**src/rtl/led_pattern_pkg.sv**
```systemverilog
// Shared types for the LED pattern generator: pattern modes and bounce direction.
package led_pattern_pkg;

    typedef enum logic [1:0] {
        MODE_COUNT  = 2'd0,
        MODE_WALK   = 2'd1,
        MODE_BOUNCE = 2'd2,
        MODE_PWM    = 2'd3
    } mode_e;

    localparam mode_e MODE_RESET = MODE_COUNT;

    typedef enum logic {
        DIR_UP   = 1'b0,
        DIR_DOWN = 1'b1
    } dir_e;

endpackage

```
**src/rtl/led_prescaler.sv**
```systemverilog
// Free-running prescaler: counts enabled cycles and flags the cycle that
// completes each 2^LOG2DELAY window (combinational step condition).
module led_prescaler #(
    parameter int LOG2DELAY = 25
) (
    input  logic                 clk,
    input  logic                 rst_n,
    input  logic                 enable,
    output logic [LOG2DELAY-1:0] count,
    output logic                 step
);

    logic [LOG2DELAY-1:0] count_q;
    logic [LOG2DELAY-1:0] count_d;

    // Advance only while enabled; wraps naturally from all-ones to zero.
    always_comb begin
        count_d = count_q;
        if (enable) begin
            count_d = count_q + 1'b1;
        end
    end

    // Counter register.
    always_ff @(posedge clk or negedge rst_n) begin
        if (!rst_n) begin
            count_q <= '0;
        end else begin
            count_q <= count_d;
        end
    end

    assign count = count_q;
    assign step  = enable & (&count_q);

endmodule

```
**src/rtl/led_pattern_gen.sv**
```systemverilog
// Counter-driven LED pattern generator: binary count, walking one, bounce and
// PWM breathing on CHANNELS outputs, one pattern step per prescaler window.
// The requested mode is only sampled on a step; a changed mode starts from its
// initial state, an unchanged mode advances.
module led_pattern_gen
    import led_pattern_pkg::*;
#(
    parameter int CHANNELS  = 4,
    parameter int LOG2DELAY = 25,
    parameter int PWM_BITS  = 4
) (
    input  logic                clk,
    input  logic                rst_n,
    input  logic                enable,
    input  logic [1:0]          mode,
    output logic [CHANNELS-1:0] led,
    output logic                tick,
    output logic [1:0]          mode_active
);

    logic [LOG2DELAY-1:0] pre_count;
    logic                 step;

    led_prescaler #(
        .LOG2DELAY (LOG2DELAY)
    ) u_pre (
        .clk    (clk),
        .rst_n  (rst_n),
        .enable (enable),
        .count  (pre_count),
        .step   (step)
    );

    // Only the low PWM_BITS of the prescaler feed the duty comparison.
    logic pre_unused;
    assign pre_unused = ^pre_count;

    mode_e                mode_req;
    mode_e                mode_active_q, mode_active_d;
    logic [CHANNELS-1:0]  cnt_q,         cnt_d;
    logic [CHANNELS-1:0]  onehot_q,      onehot_d;
    dir_e                 dir_q,         dir_d;
    logic [PWM_BITS-1:0]  duty_q,        duty_d;
    logic [CHANNELS-1:0]  led_q,         led_d;
    logic                 tick_q,        tick_d;
    logic                 pwm_on;

    assign mode_req = mode_e'(mode);

    // Pattern state update on step events, and the next LED value every enabled cycle.
    always_comb begin
        mode_active_d = mode_active_q;
        cnt_d         = cnt_q;
        onehot_d      = onehot_q;
        dir_d         = dir_q;
        duty_d        = duty_q;
        led_d         = led_q;
        tick_d        = step;
        pwm_on        = 1'b0;

        if (step) begin
            mode_active_d = mode_req;
            if (mode_req != mode_active_q) begin
                unique case (mode_req)
                    MODE_COUNT:  cnt_d = '0;
                    MODE_WALK:   onehot_d = CHANNELS'(1);
                    MODE_BOUNCE: begin
                        onehot_d = CHANNELS'(1);
                        dir_d    = DIR_UP;
                    end
                    MODE_PWM:    duty_d = '0;
                endcase
            end else begin
                unique case (mode_active_q)
                    MODE_COUNT:  cnt_d = cnt_q + CHANNELS'(1);
                    MODE_WALK:   onehot_d = (onehot_q << 1) | (onehot_q >> (CHANNELS - 1));
                    MODE_BOUNCE: begin
                        // A single channel has nowhere to move; it simply stays lit.
                        if (CHANNELS == 1) begin
                            onehot_d = onehot_q;
                        end else if (dir_q == DIR_UP) begin
                            if (onehot_q[CHANNELS-1]) begin
                                dir_d    = DIR_DOWN;
                                onehot_d = onehot_q >> 1;
                            end else begin
                                onehot_d = onehot_q << 1;
                            end
                        end else begin
                            if (onehot_q[0]) begin
                                dir_d    = DIR_UP;
                                onehot_d = onehot_q << 1;
                            end else begin
                                onehot_d = onehot_q >> 1;
                            end
                        end
                    end
                    MODE_PWM:    duty_d = duty_q + PWM_BITS'(1);
                endcase
            end
        end

        // On a step the prescaler low bits are all ones, so the PWM output is
        // off regardless of duty; using duty_d keeps the entry value at 0.
        pwm_on = (pre_count[PWM_BITS-1:0] < duty_d);

        if (enable) begin
            unique case (mode_active_d)
                MODE_COUNT:  led_d = cnt_d;
                MODE_WALK:   led_d = onehot_d;
                MODE_BOUNCE: led_d = onehot_d;
                MODE_PWM:    led_d = {CHANNELS{pwm_on}};
            endcase
        end
    end

    // Pattern and output registers.
    always_ff @(posedge clk or negedge rst_n) begin
        if (!rst_n) begin
            mode_active_q <= MODE_RESET;
            cnt_q         <= '0;
            onehot_q      <= CHANNELS'(1);
            dir_q         <= DIR_UP;
            duty_q        <= '0;
            led_q         <= '0;
            tick_q        <= 1'b0;
        end else begin
            mode_active_q <= mode_active_d;
            cnt_q         <= cnt_d;
            onehot_q      <= onehot_d;
            dir_q         <= dir_d;
            duty_q        <= duty_d;
            led_q         <= led_d;
            tick_q        <= tick_d;
        end
    end

    assign led         = led_q;
    assign tick        = tick_q;
    assign mode_active = mode_active_q;

endmodule

```
**config.mk**
```make
export PLATFORM = asap7
export DESIGN_NAME = led_pattern_gen
export DESIGN_NICKNAME = d
export VERILOG_FILES = /design/src/rtl/led_pattern_pkg.sv /design/src/rtl/led_prescaler.sv /design/src/rtl/led_pattern_gen.sv
export SDC_FILE = /design/constraint.sdc
export NUM_CORES = 1
export LEC_CHECK = 0
export BUFFER_PORTS_ARGS = -buffer_cell BUFx2_ASAP7_75t_R
export CORE_AREA = 1 1 11 11.2
export CORNER = BC
export DETAILED_ROUTE_END_ITERATION = 10
export DIE_AREA = 0 0 12 12.2
export SLEW_MARGIN = 20
export SYNTH_ARGS = -nofsm -noshare
export SYNTH_HDL_FRONTEND = slang
export SYNTH_SLANG_ARGS = --single-unit
```
**constraint.sdc**
```tcl
# times in ps, capacitances in fF
create_clock -name clk -period 257 [get_ports clk]
set_input_delay 12.85 -clock clk [delete_from_list [all_inputs] [get_ports clk]]
set_output_delay 12.85 -clock clk [all_outputs]
set_load 2 [all_outputs]
```
==> flow_results.org, run 1 <==
** Finish
- Cells with a size suffix above 1 make up 34.5% of the layout.
- From synthesis to final layout, the design area changed by 21.4%.
- The repair_antennas step left the layout with diodes totalling 0.
- The finished layout holds 419 standard cells, fillers aside.
- In the final design database the tool counted 349 nets.

** Worst setup path
- Type of the worst setup path :: reg2reg
- In this run the critical register-to-register path is captured at led[2]$_DFFE_PN0P_.
- The signal on the critical path passes through OR4x1 -> OR4x1 -> OR4x2 -> BUFx6f -> OAI21x1 -> AO21x1 -> AND4x1 -> OA21x2 -> AOI22x1.
- Worst Reg-to-Reg Cells :: 9
- Together, buffers and inverters on the worst path number 1.
- STA puts the critical path data arrival time at 286 ps.
- The largest single stage delay on the critical path is 48 ps.
- STA classifies the critical path startpoint as a flop.
- The worst setup path is captured at a flop.
- Register-to-Register Setup Slack :: 8 ps
- Of all nets on the critical path, the largest fanout is 7.
- Largest delay share family, worst path :: simple AND/OR/NAND/NOR gates
- The cell that appears most often on the critical path is OR4x1_ASAP7_75t_R.
- Critical R2R Launch :: u_pre.count[12]$_DFFE_PN0P_
- Critical path required time :: 294 ps
- Among all stages on the critical path, the largest delay is contributed by DFFASRHQNx1_ASAP7_75t_R.

** Drt
- Dividing the detail-routed via count by the number of cells gives 6.13.
- For this run, design rule violations remaining after detail routing come to 0.
- Violation count after the first detailed-routing iteration :: 62
- Post-DR wirelength/cell :: 1.59 um
- DRT antenna net count :: 0
- Summing over every cut layer, the via total after detailed routing is 2570.
- The pre-antenna-repair detailed-routing pass consisted of 2 iterations.
- The final layout contains routed wiring with a total length of 668 um.

** Placement
- Worst slack at placement :: 5.98 ps
- Final weighted congestion of routability-driven global placement :: 0.563
- Counting tap cells, the placed design contains a total of 405 instances.
- In this run the tool buffered the top-level ports with 11 buffer cells.
- Detail Placement HPWL :: 518 um

** Clocking
- In this run, CTS created clock tree buffers numbering 5.
- At the later pin of the worst-skew pair, clock insertion delay measures 41 ps.
- Clock input transition at the sequential cells of the worst setup and hold paths :: 30 ps
- The H-tree was split into 2 levels.
- TritonCTS built the clock tree.
- Clock root buffer :: BUFx2_ASAP7_75t_R
- Clock tree buffer depth :: 2
- Number of clock sinks :: 45

** Global routing
- Residual overflow from global routing :: 0
- Pin count of the biggest net entering global routing :: 46
- Via count of the first global-routing pass :: 2479
- Global-route wire length before repair :: 1.14 mm
- Global routing used 5.85% of the available tracks.

** Pwr
- Pwr/cell area :: 26800 nW/um2
- Leakage component of the power :: 29.1 nW
- Worst supply voltage drop on vdd :: 5.91 mV

** STA
- Adding up every negative setup slack in the final design gives 0 ps.
- Based on the critical path, the design can be clocked at up to 4010 MHz.
- The routed design could run at a clock period as short as 249 ps.
- Fin crit share :: 96.9%
- The final-report hold violation count was 0.
- Measured against its own limit, the worst slew margin works out to 65.3%.
- Setup repair after global routing left no endpoint under its margin.
- Setup-failing EPs final :: 0
- Final setup skew :: 4.23 ps
- The max-slew violation count was 0.
- Final hold analysis gives a worst-case slack of 4.15 ps.
- For the pin with the worst max-slew slack, the measured transition is 111 ps.
- Setup slack on the critical path of the routed design comes to 7.88 ps.

** Floorplanning
- The die covers 146 um2.
- The total area inside the core boundary comes to 99.3 um2.
- In this run the horizontal extent of the chip is 12 um.
- Num ports :: 12
- The initialized floorplan defines 37 standard-cell rows.
- DIE HEIGHT :: 12.2 um
- Starting utilization of the core area :: 38.7%

** Yosys
- Summing the areas of all compound-gate instances in the mapped netlist gives 17.8% of the synthesized area.
- Top cell type by total area after synthesis :: DFFASRHQNx1_ASAP7_75t_R
- Cell Area, Synth :: 38.4 um2
- Synth unique cells :: 35
- Library cell with the highest instance count after synthesis :: DFFASRHQNx1_ASAP7_75t_R
- Synth warn :: 1
- Combinational family with the most area after synthesis :: simple AND/OR/NAND/NOR gates
- Top FF cell, synth :: DFFASRHQNx1_ASAP7_75t_R
- Post-synthesis share of cell area spent on and, or, nand and nor gates :: 23.4%
- In the synthesized netlist, the cells that appear most often are 45 x DFFASRHQNx1_ASAP7_75t_R, 26 x INVx1_ASAP7_75t_R, 21 x AND2x2_ASAP7_75t_R.
- Most area-consuming cells after synthesis :: DFFASRHQNx1_ASAP7_75t_R 44%, XOR2x2_ASAP7_75t_R 7.9%, AND2x2_ASAP7_75t_R 4.8%
- Summed over its instances, the top area cell type makes up 44.4% of the synthesized netlist area.
- Synth async-reset ratio :: 100%
- Flops & latches, synth :: 45
- Adder and majority gate portion of the synthesized area :: 0.341%
- The cell count after synthesis came out at 256.
- Summing the sequential cell areas from Yosys gives 44.4% of the chip area.
- Synthesized-area fraction occupied by xor and xnor cells :: 9.63%
- Synthesized area per cell :: 0.150 um2

** Flow run
- Max-cap violations in this run came to 0.

** Min path
- Worst min path class :: in2async

** Status
- Run status :: finished, final reports clean
## area by class of cell
cell class | count | area [um2]
Clock buffer | 8 | 0.948
Sequential cell | 45 | 17.1
Fill cell | 527 | 52.6
Inverter | 26 | 1.14
Multi-Input combinational cell | 177 | 19.7
Tap cell | 74 | 2.16
Tie cell | 45 | 1.97
Timing Repair Buffer | 44 | 3.72
## what timing repair did
item	in CTS	in global routing
hold endpoints to repair	26	0
setup buffers	0	4
setup endpoints to repair	0	4
gates resized for setup	0	3
hold buffers	2	0
## worst max-delay path by stage
stage               slack, ps  depth (start not counted)                          end                         from
floorplan                  -1                          8  u_pre.count[23]$_DFFE_PN0P_   u_pre.count[4]$_DFFE_PN0P_
global placement            8                          9           led[2]$_DFFE_PN0P_  u_pre.count[16]$_DFFE_PN0P_
detailed placement          6                          9           led[2]$_DFFE_PN0P_  u_pre.count[16]$_DFFE_PN0P_
CTS                         2                          9           led[2]$_DFFE_PN0P_  u_pre.count[16]$_DFFE_PN0P_
global route              0.2                          9           led[1]$_DFFE_PN0P_  u_pre.count[12]$_DFFE_PN0P_
finish                      8                          9           led[2]$_DFFE_PN0P_  u_pre.count[12]$_DFFE_PN0P_
## sequential cells by signal, summed over array words and instances (netlist names)
signal       cells
led              4
duty_q           4
mode_active      2
cnt_q            4
onehot_q         4
u_pre.count     25
tick             1
dir_q            1
## report_power, final
| group | total [mW] | switching (mW) | internal, mW |
|---|---|---|---|
| Combinational | 0.621 | 0.279 | 0.342 |
| Clock | 0.172 | 0.0839 | 0.0878 |
| Sequential | 0.456 | 0.0761 | 0.380 |
## layout by cell type (no fill, tap or decap), types with 2 or more instances in the layout
cell | netlist | final
AOI22x1_ASAP7_75t_R | 7 | 7
OAI22x1_ASAP7_75t_R | 2 | 2
AOI211x1_ASAP7_75t_R | 3 | 3
AND2x2_ASAP7_75t_R | 21 | 21
BUFx3_ASAP7_75t_R | 1 | 30
OA22x2_ASAP7_75t_R | 2 | 2
AND3x1_ASAP7_75t_R | 2 | 2
OA21x2_ASAP7_75t_R | 5 | 5
AND5x1_ASAP7_75t_R | 4 | 4
NOR3x1_ASAP7_75t_R | 3 | 3
XOR2x2_ASAP7_75t_R | 19 | 19
XNOR2x2_ASAP7_75t_R | 3 | 3
OR2x2_ASAP7_75t_R | 11 | 11
AOI21x1_ASAP7_75t_R | 5 | 5
BUFx2_ASAP7_75t_R | 6 | 18
INVx1_ASAP7_75t_R | 26 | 26
OAI21x1_ASAP7_75t_R | 13 | 13
AO21x1_ASAP7_75t_R | 17 | 17
TIEHIx1_ASAP7_75t_R | 1 | 45
NOR2x1_ASAP7_75t_R | 15 | 15
OR5x1_ASAP7_75t_R | 2 | 2
BUFx8_ASAP7_75t_R | 0 | 2
OR4x1_ASAP7_75t_R | 11 | 11
DFFASRHQNx1_ASAP7_75t_R | 45 | 45
NAND2x1_ASAP7_75t_R | 10 | 10
OR3x1_ASAP7_75t_R | 11 | 11
## metrics by stage
| step | total power [mW] | util [%] | instance area (um2) |
|---|---|---|---|
| 2_1_floorplan | 0.935 | - | 40.4 |
| 3_3_place_gp | 1.06 | 45.5 | 45.2 |
| 3_5_place_dp | 1.06 | 45.5 | 45.2 |
| 4_1_cts | 1.23 | 46.6 | 46.3 |
| 5_1_grt | 1.30 | 47.0 | 46.7 |
| 6_report | 1.25 | 47.0 | 46.7 |
## cell families after synthesis
logic type | count (synthesis)
AO/OA/AOI/OAI | 58
buffers and inverters | 33
other | 1
AND/OR/NAND/NOR | 95
adder cells (fa/ha/maj) | 1
flip-flops | 45
XOR/XNOR | 23
## metal layers
layer / track usage (%) / wire, um / vias to the layer above
M7: 0 / 0 / -
M6: 0 / 0 / 0
M5: 1.29 / 11 / 0
M4: 1.39 / 37 / 10
M3: 13.4 / 365 / 90
M2: 12.2 / 253 / 1464
M1: - / - / 1006
## worst min-delay path, cell delays in order
cell and delay, ps:
BUFx2_ASAP7_75t_R 10, BUFx2_ASAP7_75t_R 11, BUFx3_ASAP7_75t_R 39
(Power assumes the default switching activity.)
==> inputs of run 2 (changes only) <==
Settings changed: CORE_AREA 1 1 11 11.2 to 1 1 11.6 11.8, DIE_AREA 0 0 12 12.2 to 0 0 12.6 12.8.
==> flow_results.org, run 2 (synthesis results as in run 1) <==
** Finish
- Leaving out fill and tap cells, the most frequent cells in the layout are 45 x DFFASRHQNx1_ASAP7_75t_R, 45 x TIEHIx1_ASAP7_75t_R, 32 x BUFx3_ASAP7_75t_R.
- The number of antenna cells inserted came to 0 (unchanged).
- Nets :: 353 (+1.1%)
- Filler cells :: 536 (+1.7%)
- The flip-flop count of the largest register, all copies and words added was 25 (unchanged).
- Share of post-route cells with drive strength above 1 :: 35.2% (+0.75 points)
- Design area :: 46.9 um2 (+0.50%)
- Combined area of the multi-input logic cells :: 19.7 um2 (unchanged)
- The area of all sequential standard cells is 17.1 um2 (unchanged).
- Synthesis-to-finish area growth :: 22.0%

** Clocking
- TritonCTS built the clock tree.
- The clock slew at the register clock pins of the worst setup and hold paths came to 31 ps (about the same).
- Number of clock sinks :: 45 (unchanged)
- The maximum clock path buffer count was 2 (unchanged).
- Number of CTS-inserted buffers :: 5 (unchanged)
- Clock tree synthesis selected as its root buffer the cell BUFx2_ASAP7_75t_R.
- The maximum level of the CTS H-tree came to 2 (unchanged).
- The clock latency reported for the late side of the worst-skew pair is 41 ps (about the same).

** Worst setup path
- Type of element launching the critical path :: flop
- The data arrival time of the critical path is 279 ps (-7 ps).
- The peak fanout along the critical path was 4 (-3).
- The required time at the worst-slack endpoint is 284 ps (-10 ps).
- Critical Path, Cell by Cell :: OR4x1 -> BUFx3 -> OR2x2 -> OR4x1 -> OAI22x1 -> OA22x2 -> OAI21x1 -> OA21x2 -> AOI22x1
- The worst setup path is captured at a flop.
- The worst setup path is of the reg2reg kind.
- Worst Reg-to-Reg Cells :: 9 (unchanged)
- The most critical setup path has its startpoint at u_pre.count[15]$_DFFE_PN0P_.
- The reg-to-reg setup timing slack is 5 ps (-2 ps).
- The startpoint identified for the worst register-to-register timing path is u_pre.count[15]$_DFFE_PN0P_.
- The worst stage delay on the critical path came to 48 ps (about the same).
- Among the stages of the critical path, the cell type that occurs most often is OR4x1_ASAP7_75t_R.
- The most critical setup path has its endpoint at led[0]$_DFFE_PN0P_.
- The slowest stage of the critical path is the DFFASRHQNx1_ASAP7_75t_R cell.
- Worst reg2reg endpoint :: led[0]$_DFFE_PN0P_

** Pwr
- The static power due to leakage is 29.2 nW (+0.23%).
- Worst supply voltage drop on vdd :: 7.73 mV (+31%)
- Final total power :: 1.26 mW (+0.46%)
- Pwr/cell area :: 26800 nW/um2 (about the same)

** Drt
- Drt via density :: 6.08 (-0.88%)
- The antenna violation net count after detailed routing came to 0 (unchanged).
- The residual DRC count was 0 (unchanged).
- The total via count after detailed routing is 2596 (+1.0%).
- Violation count after the first detailed-routing iteration :: 35 (-44%)
- Post-DR wirelength/cell :: 1.57 um (-1.6%)
- The total length of routed wires was 670 um (+0.30%).
- The first-pass iteration count of the detailed router came to 4 (+2).

** Placement
- The post-detailed-placement cell area came to 45.3 um2 (+0.26%).
- Detail Placement HPWL :: 533 um (+2.9%)
- Count of buffers from port buffering :: 11 (unchanged)
- The routability-driven placement congestion ratio was 0.515 (-8.5%).

** Global routing
- Global-route wire length before repair :: 1.13 mm (-0.61%)
- All-Layer GR Usage :: 5.22% (-0.64 points)
- Residual overflow from global routing :: 0 (unchanged)
- The via count of the first global-routing pass came to 2359 (-4.8%).
- Pin count of the biggest net entering global routing :: 24 (-48%)

** STA
- The final-report hold violation count is 0 (unchanged).
- The headroom to the max-slew limit came to 75.8% (+10 points).
- Transition time at the pin with the least slew margin :: 77.3 ps (-33.6 ps)
- Unrepaired setup endpoints after global routing :: yes
- Shortest clock period the worst path allows after layout :: 252 ps (+2.47 ps)
- The max-slew violation count came to 0 (unchanged).
- The maximum operating frequency was 3970 MHz (-0.98%).
- Sum of negative setup slack :: 0 ps (unchanged)
- The final clock period utilization by the worst path is 97.9% (+0.96 points).
- The count of endpoints failing setup in the final report is 0 (unchanged).
- Final setup skew :: 4.27 ps (+0.0332 ps)

** Min path
- The min-delay analysis places its worst path in the category in2reg.
- Hold Path Depth :: 3

** Floorplanning
- The core area was 111 um2 (+12%).
- Overall die width :: 12.6 um (+5.0%)
- Num ports :: 12 (unchanged)
- The effective utilization at floorplan is 34.7% (-4.1 points).
- The row count was 39 (+5.4%).
- The full die area was 161 um2 (+10%).
- The height of the die came to 12.8 um (+4.9%).

** Status
- Run status :: finished, final reports clean

** Flow run
- Count of maximum capacitance violations :: 0 (unchanged)
## run 2: how the worst min path moves through the flow
| stage | end | from | slack (ps) |
|---|---|---|---|
| after detailed placement | onehot_q[1]$_DFF_PN0_ | rst_n | 25 |
| final | u_pre.count[0]$_DFFE_PN0P_ | enable | 4 |
| after global routing | dir_q$_DFFE_PN0P_ | mode[1] | 3 |
| after floorplan | onehot_q[0]$_DFF_PN1_ | rst_n | -13 |
| after CTS | dir_q$_DFFE_PN0P_ | mode[1] | 4 |
| after global placement | onehot_q[1]$_DFF_PN0_ | rst_n | 25 |
## run 2: area by class of cell
type	instances	share of cell area [%]
clock buffer	6	1.27
clock inverter	2	0.311
inverter	26	2.42
multi-input combinational	177	42.0
sequential	45	36.4
tap	78	4.85
tie	45	4.20
timing repair buffer	48	8.61
## run 2: critical path, delay by kind of cell, from the launching register on
family	cells	cell delay, ps
compound gates	5	86
simple gates	3	82
flops	1	48
buf+inv	1	19
## run 2: what timing repair did
item,4_1_cts,5_1_grt
hold endpoints to repair,23,0
setup buffers,0,6
resized for setup,0,3
setup endpoints to repair,0,5
hold buffers,4,0
## run 2: metrics by stage
| stage | hold WS [ps] | setup slack [ps] | instances | util [%] |
|---|---|---|---|---|
| floorplan | -12.9 | -0.973 | 300 | - |
| global placement | 25.2 | 7.81 | 409 | 40.8 |
| detailed placement | 25.4 | 8.00 | 409 | 40.8 |
| CTS | 4.43 | 1.08 | 421 | 41.8 |
| global route | 2.95 | -2.73 | 427 | 42.3 |
| finish | 4.49 | 5.41 | 427 | 42.3 |
## run 2: per-layer routing
metal	GRT usage (%)	vias up	wire length, um
M5	1.07	0	11
M3	11.1	98	352
M1	-	1013	-
M6	0	0	0
M4	1.14	16	37
M2	12.0	1469	268
M7	0	-	0
## run 2: report_power, final
group | internal, mW | leakage [nW] | switching (mW) | total, mW
Clock | 0.0576 | 0.544 | 0.0887 | 0.146
Combinational | 0.362 | 23.0 | 0.291 | 0.653
Sequential | 0.380 | 5.62 | 0.0759 | 0.456
==> inputs of run 3 (changes only) <==
Settings changed: ABC_AREA set to 1, CORE_AREA 1 1 11.6 11.8 to 1 1 12.6 12.8, DIE_AREA 0 0 12.6 12.8 to 0 0 13.6 13.8.
==> flow_results.org, run 3 <==
** Drt
- Violation count after the first detailed-routing iteration :: 37 (+5.7%)
- Overall via count from detail_route :: 2926 (+13%)
- The antenna violation net count after detailed routing came to 0 (unchanged).
- DRC errors left :: 0 (unchanged)
- The routed length per instance is 1.56 um (-0.82%).
- The via density per instance came to 5.77 (-5.1%).
- The first-pass iteration count of the detailed router was 3 (-1).
- Final routed wirelength across all metal layers :: 789 um (+18%)

** Floorplanning
- The effective utilization at floorplan came to 34.0% (-0.65 points).
- The core area was 134 um2 (+21%).
- Standard-cell row count :: 43 (+10%)
- The full die area is 188 um2 (+16%).
- DIE HEIGHT :: 13.8 um (+7.8%)
- Overall die width :: 13.6 um (+7.9%)
- The number of top-level pins is 12 (unchanged).

** Finish
- Share of post-route cells with drive strength above 1 :: 27.3% (-7.9 points)
- Max FFs per register :: 25 (unchanged)
- Final standard cell count with taps included and fillers excluded :: 507 (+19%)
- The total number of nets in the final design was 425 (+20%).
- Synthesis-to-finish area growth :: 18.2%
- The number of antenna cells inserted was 0 (unchanged).
- In the layout the commonest cells are 54 x INVx1_ASAP7_75t_R, 45 x DFFASRHQNx1_ASAP7_75t_R, 45 x TIEHIx1_ASAP7_75t_R.
- The library cell used most frequently in the layout, excluding fill and tap cells, is INVx1_ASAP7_75t_R.

** Yosys
- Most numerous cell types in the synthesized netlist :: 54 x INVx1_ASAP7_75t_R, 45 x DFFASRHQNx1_ASAP7_75t_R, 44 x NOR2x1_ASAP7_75t_R
- Adder and majority gate portion of the synthesized area :: 0% (-0.34 points)
- Top FF cell, synth :: DFFASRHQNx1_ASAP7_75t_R
- The synthesized area came to 45.7 um2 (+19%).
- The number of flip-flops and latches in the synthesized netlist is 45 (unchanged).
- The area fraction in and, or, nand and nor cells after synthesis was 33.1% (+9.7 points).
- Synth unique cells :: 31 (-11%)
- Synthesized-area fraction occupied by xor and xnor cells :: 6.68% (-3.0 points)
- The async set or reset register ratio after synthesis was 100% (unchanged).
- Synthesized area per cell :: 0.136 um2 (-9.3%)
- Library cell with the highest instance count after synthesis :: INVx1_ASAP7_75t_R
- Portion of the post-synthesis area used by sequential elements :: 37.4% (-7.0 points)
- By area the synthesized netlist is led by DFFASRHQNx1_ASAP7_75t_R 37%, NOR2x1_ASAP7_75t_R 8.4%, NAND2x1_ASAP7_75t_R 6.3%.
- The fraction of post-synthesis cell area in the top cell type by area came to 37.4% (-7.0 points).
- The synthesized instance count came to 335 (+31%).
- After synthesis, the largest family of logic cells by area is simple AND/OR/NAND/NOR gates.
- The count of synthesis-stage warnings from yosys is 1 (unchanged).
- Summed over all instances, the cell type with the most area after synthesis is DFFASRHQNx1_ASAP7_75t_R.
- The compound-gate portion of the synthesized area was 16.4% (-1.4 points).

** Clocking
- Clock input transition at the sequential cells of the worst setup and hold paths :: 22 ps (-9 ps)
- Clock root buffer :: BUFx4_ASAP7_75t_R
- CTS tree :: built
- The number of buffers created by CTS came to 5 (unchanged).
- The maximum level of the CTS H-tree was 2 (unchanged).
- The number of sinks on the clock net was 45 (unchanged).
- The clock latency reported for the late side of the worst-skew pair came to 45 ps (+4 ps).
- The number of cells upsized or downsized after cts is 0 (unchanged).
- Clock tree buffer depth :: 2 (unchanged)

** Worst setup path
- The depth of the worst register-to-register path was 12 (+3).
- Critical path arrival :: 280 ps (about the same)
- Register-to-Register Setup Slack :: 8 ps (+2 ps)
- The most critical setup path has its endpoint at led[0]$_DFFE_PN0P_.
- Critical Path Sink Type :: flop
- Type of the worst setup path :: reg2reg
- Critical path required time :: 288 ps (+3 ps)
- The slowest stage of the critical path belongs to the cell DFFASRHQNx1_ASAP7_75t_R.
- Critical R2R Launch :: u_pre.count[16]$_DFFE_PN0P_
- Largest driver fanout on the critical path :: 4 (unchanged)
- The worst stage delay on the critical path is 54 ps (+6 ps).
- Most frequent cell on the critical path :: NOR2x1_ASAP7_75t_R
- STA classifies the critical path startpoint as a flop.
- Worst reg2reg endpoint :: led[0]$_DFFE_PN0P_
- Critical Path, Cell by Cell :: NOR2x2 -> NAND2x2 -> NOR2x2 -> NAND2x2 -> NOR2x1 -> NAND2x1 -> NAND2x1 -> AOI21x1 -> NOR2x1 -> NOR2x1 -> OAI21x1 -> AOI21x1
- The critical path starts at u_pre.count[16]$_DFFE_PN0P_.

** Flow run
- The count of max-cap constraint violations was 0 (unchanged).

** STA
- The final clock period utilization by the worst path is 97.1% (-0.82 points).
- Worst max-slew margin expressed relative to the limit :: 51.2% (-25 points)
- The final-report hold violation count is 0 (unchanged).
- Transition time at the pin with the least slew margin :: 156 ps (+78.7 ps)
- The largest clock skew in the final design is 3.85 ps (-0.417 ps).
- Peak Freq :: 4010 MHz (+0.85%)
- Number of pins exceeding their max-slew limit in the final report :: 0 (unchanged)
- The slack of the critical path was 7.52 ps (+2.11 ps).
- The final critical delay including setup and external delays came to 249 ps (-2.11 ps).
- Setup-failing EPs final :: 0 (unchanged)

** Placement
- The detailed placement HPWL was 607 um (+14%).
- The instance count after placement with tap cells included came to 481 (+18%).
- Worst slack at placement :: 4.21 ps (-3.79 ps)
- The count of buffers inserted at the top-level ports is 11 (unchanged).
- Final weighted congestion of routability-driven global placement :: 0.532 (+3.2%)

** Pwr
- The net switching power figure was 0.246 mW (-46%).
- The share of power burned in the clock network is 27.2% (+16 points).
- The highest ir drop seen on vdd was 5.01 mV (-35%).
- The relative contribution of combinational cells to total power was 32.6% (-19 points).
- Fraction of power consumed by sequential logic :: 40.1% (+3.8 points)
- Cell Int Power :: 0.445 mW (-44%)
- Leakage component of the power :: 29.3 nW (+0.52%)
- Pwr/cell area :: 12800 nW/um2 (-52%)
- Sw Ratio :: 35.5% (-0.73 points)

** Global routing
- The global router's overall resource usage was 5.39% (+0.18 points).
- The largest net degree at the start of global routing came to 46 (+92%).
- The via count of the first global-routing pass is 2775 (+18%).
- Global-route wire length before repair :: 1.29 mm (+14%)
- Residual overflow from global routing :: 0 (unchanged)

** Status
- Run status :: finished, final reports clean

** Min path
- Worst min path class :: in2reg
run 3: cell count changes in the layout (fill, tap and decap cells not counted), sizes merged, moves of 7 or more:
cell,delta
AND2,-12
AND3,+15
AO21,-7
AOI21,+18
BUF,-10
INV,+32
NAND2,+36
NOR2,+40
OR2,-10
OR3,-12
OR4,-11
run 3: area by class of cell:
cell class,instances,area [um2]
clock buffer,7,0.919
clock inverter,1,0.102
fill,689,80.2
inverter,59,2.70
multi-input combinational,227,25.6
sequential,45,17.1
tap,86,2.51
tie,45,1.97
timing repair buffer,37,3.11
run 3: through the flow:
stage          power, mW  util, %  area, um2  hold WS [ps]  TNS [ps]
2_1_floorplan      0.456        -       47.6         -12.9         0
3_3_place_gp       0.498     38.3       51.4          39.7         0
3_5_place_dp       0.499     38.3       51.4          40.2         0
4_1_cts            0.687     39.2       52.6          5.30         0
5_1_grt            0.717     40.2       54.0          6.39    -0.870
6_report           0.691     40.2       54.0          5.96         0
run 3: power groups by stage:
stage          sequential (mW)  combinational (mW)  clock, mW
6_report                 0.277               0.226      0.188
3_3_place_gp             0.285               0.213          0
5_1_grt                  0.279               0.237      0.201
4_1_cts                  0.279               0.216      0.193
2_1_floorplan            0.293               0.163          0
3_5_place_dp             0.285               0.214          0
run 3: layer usage:
layer	wire (um)	share of wire, %	vias up	track usage (%)
M3	408	52	82	11.2
M4	30	3.8	13	0.971
M5	18	2.3	0	1.67
M2	331	42	1660	12.4
M1	-	-	1171	-
M6	0	0	0	0
M7	0	0	-	0
run 3: logic make-up after synthesis:
logic type / count (synthesis)
other: 1
AOI/OAI and AO/OA: 66
xor gates and xnor gates: 19
and+or+nand+nor: 142
buffers and inverters: 62
DFF: 45
run 3: how the worst min path moves through the flow:
stage / start / end / depth (start not counted)
CTS: enable / u_pre.count[7]$_DFFE_PN0P_ / 4
finish: enable / u_pre.count[7]$_DFFE_PN0P_ / 4
global route: mode[0] / dir_q$_DFFE_PN0P_ / 4
floorplan: rst_n / onehot_q[0]$_DFF_PN1_ / 0
detailed placement: u_pre.count[21]$_DFFE_PN0P_ / u_pre.count[21]$_DFFE_PN0P_ / 1
global placement: u_pre.count[21]$_DFFE_PN0P_ / u_pre.count[21]$_DFFE_PN0P_ / 1
run 3: what timing repair did:
item	CTS	global route
hold endpoints to repair	4	0
pin swaps	0	13
setup endpoints to repair	4	4
hold buffers	2	0
setup buffers	1	15
run 3: critical path: cells and delay by family, from the launching register on:
family / cells / cell delay, ps
compound gates: 3 / 46
simple gates: 9 / 130
flops: 1 / 54
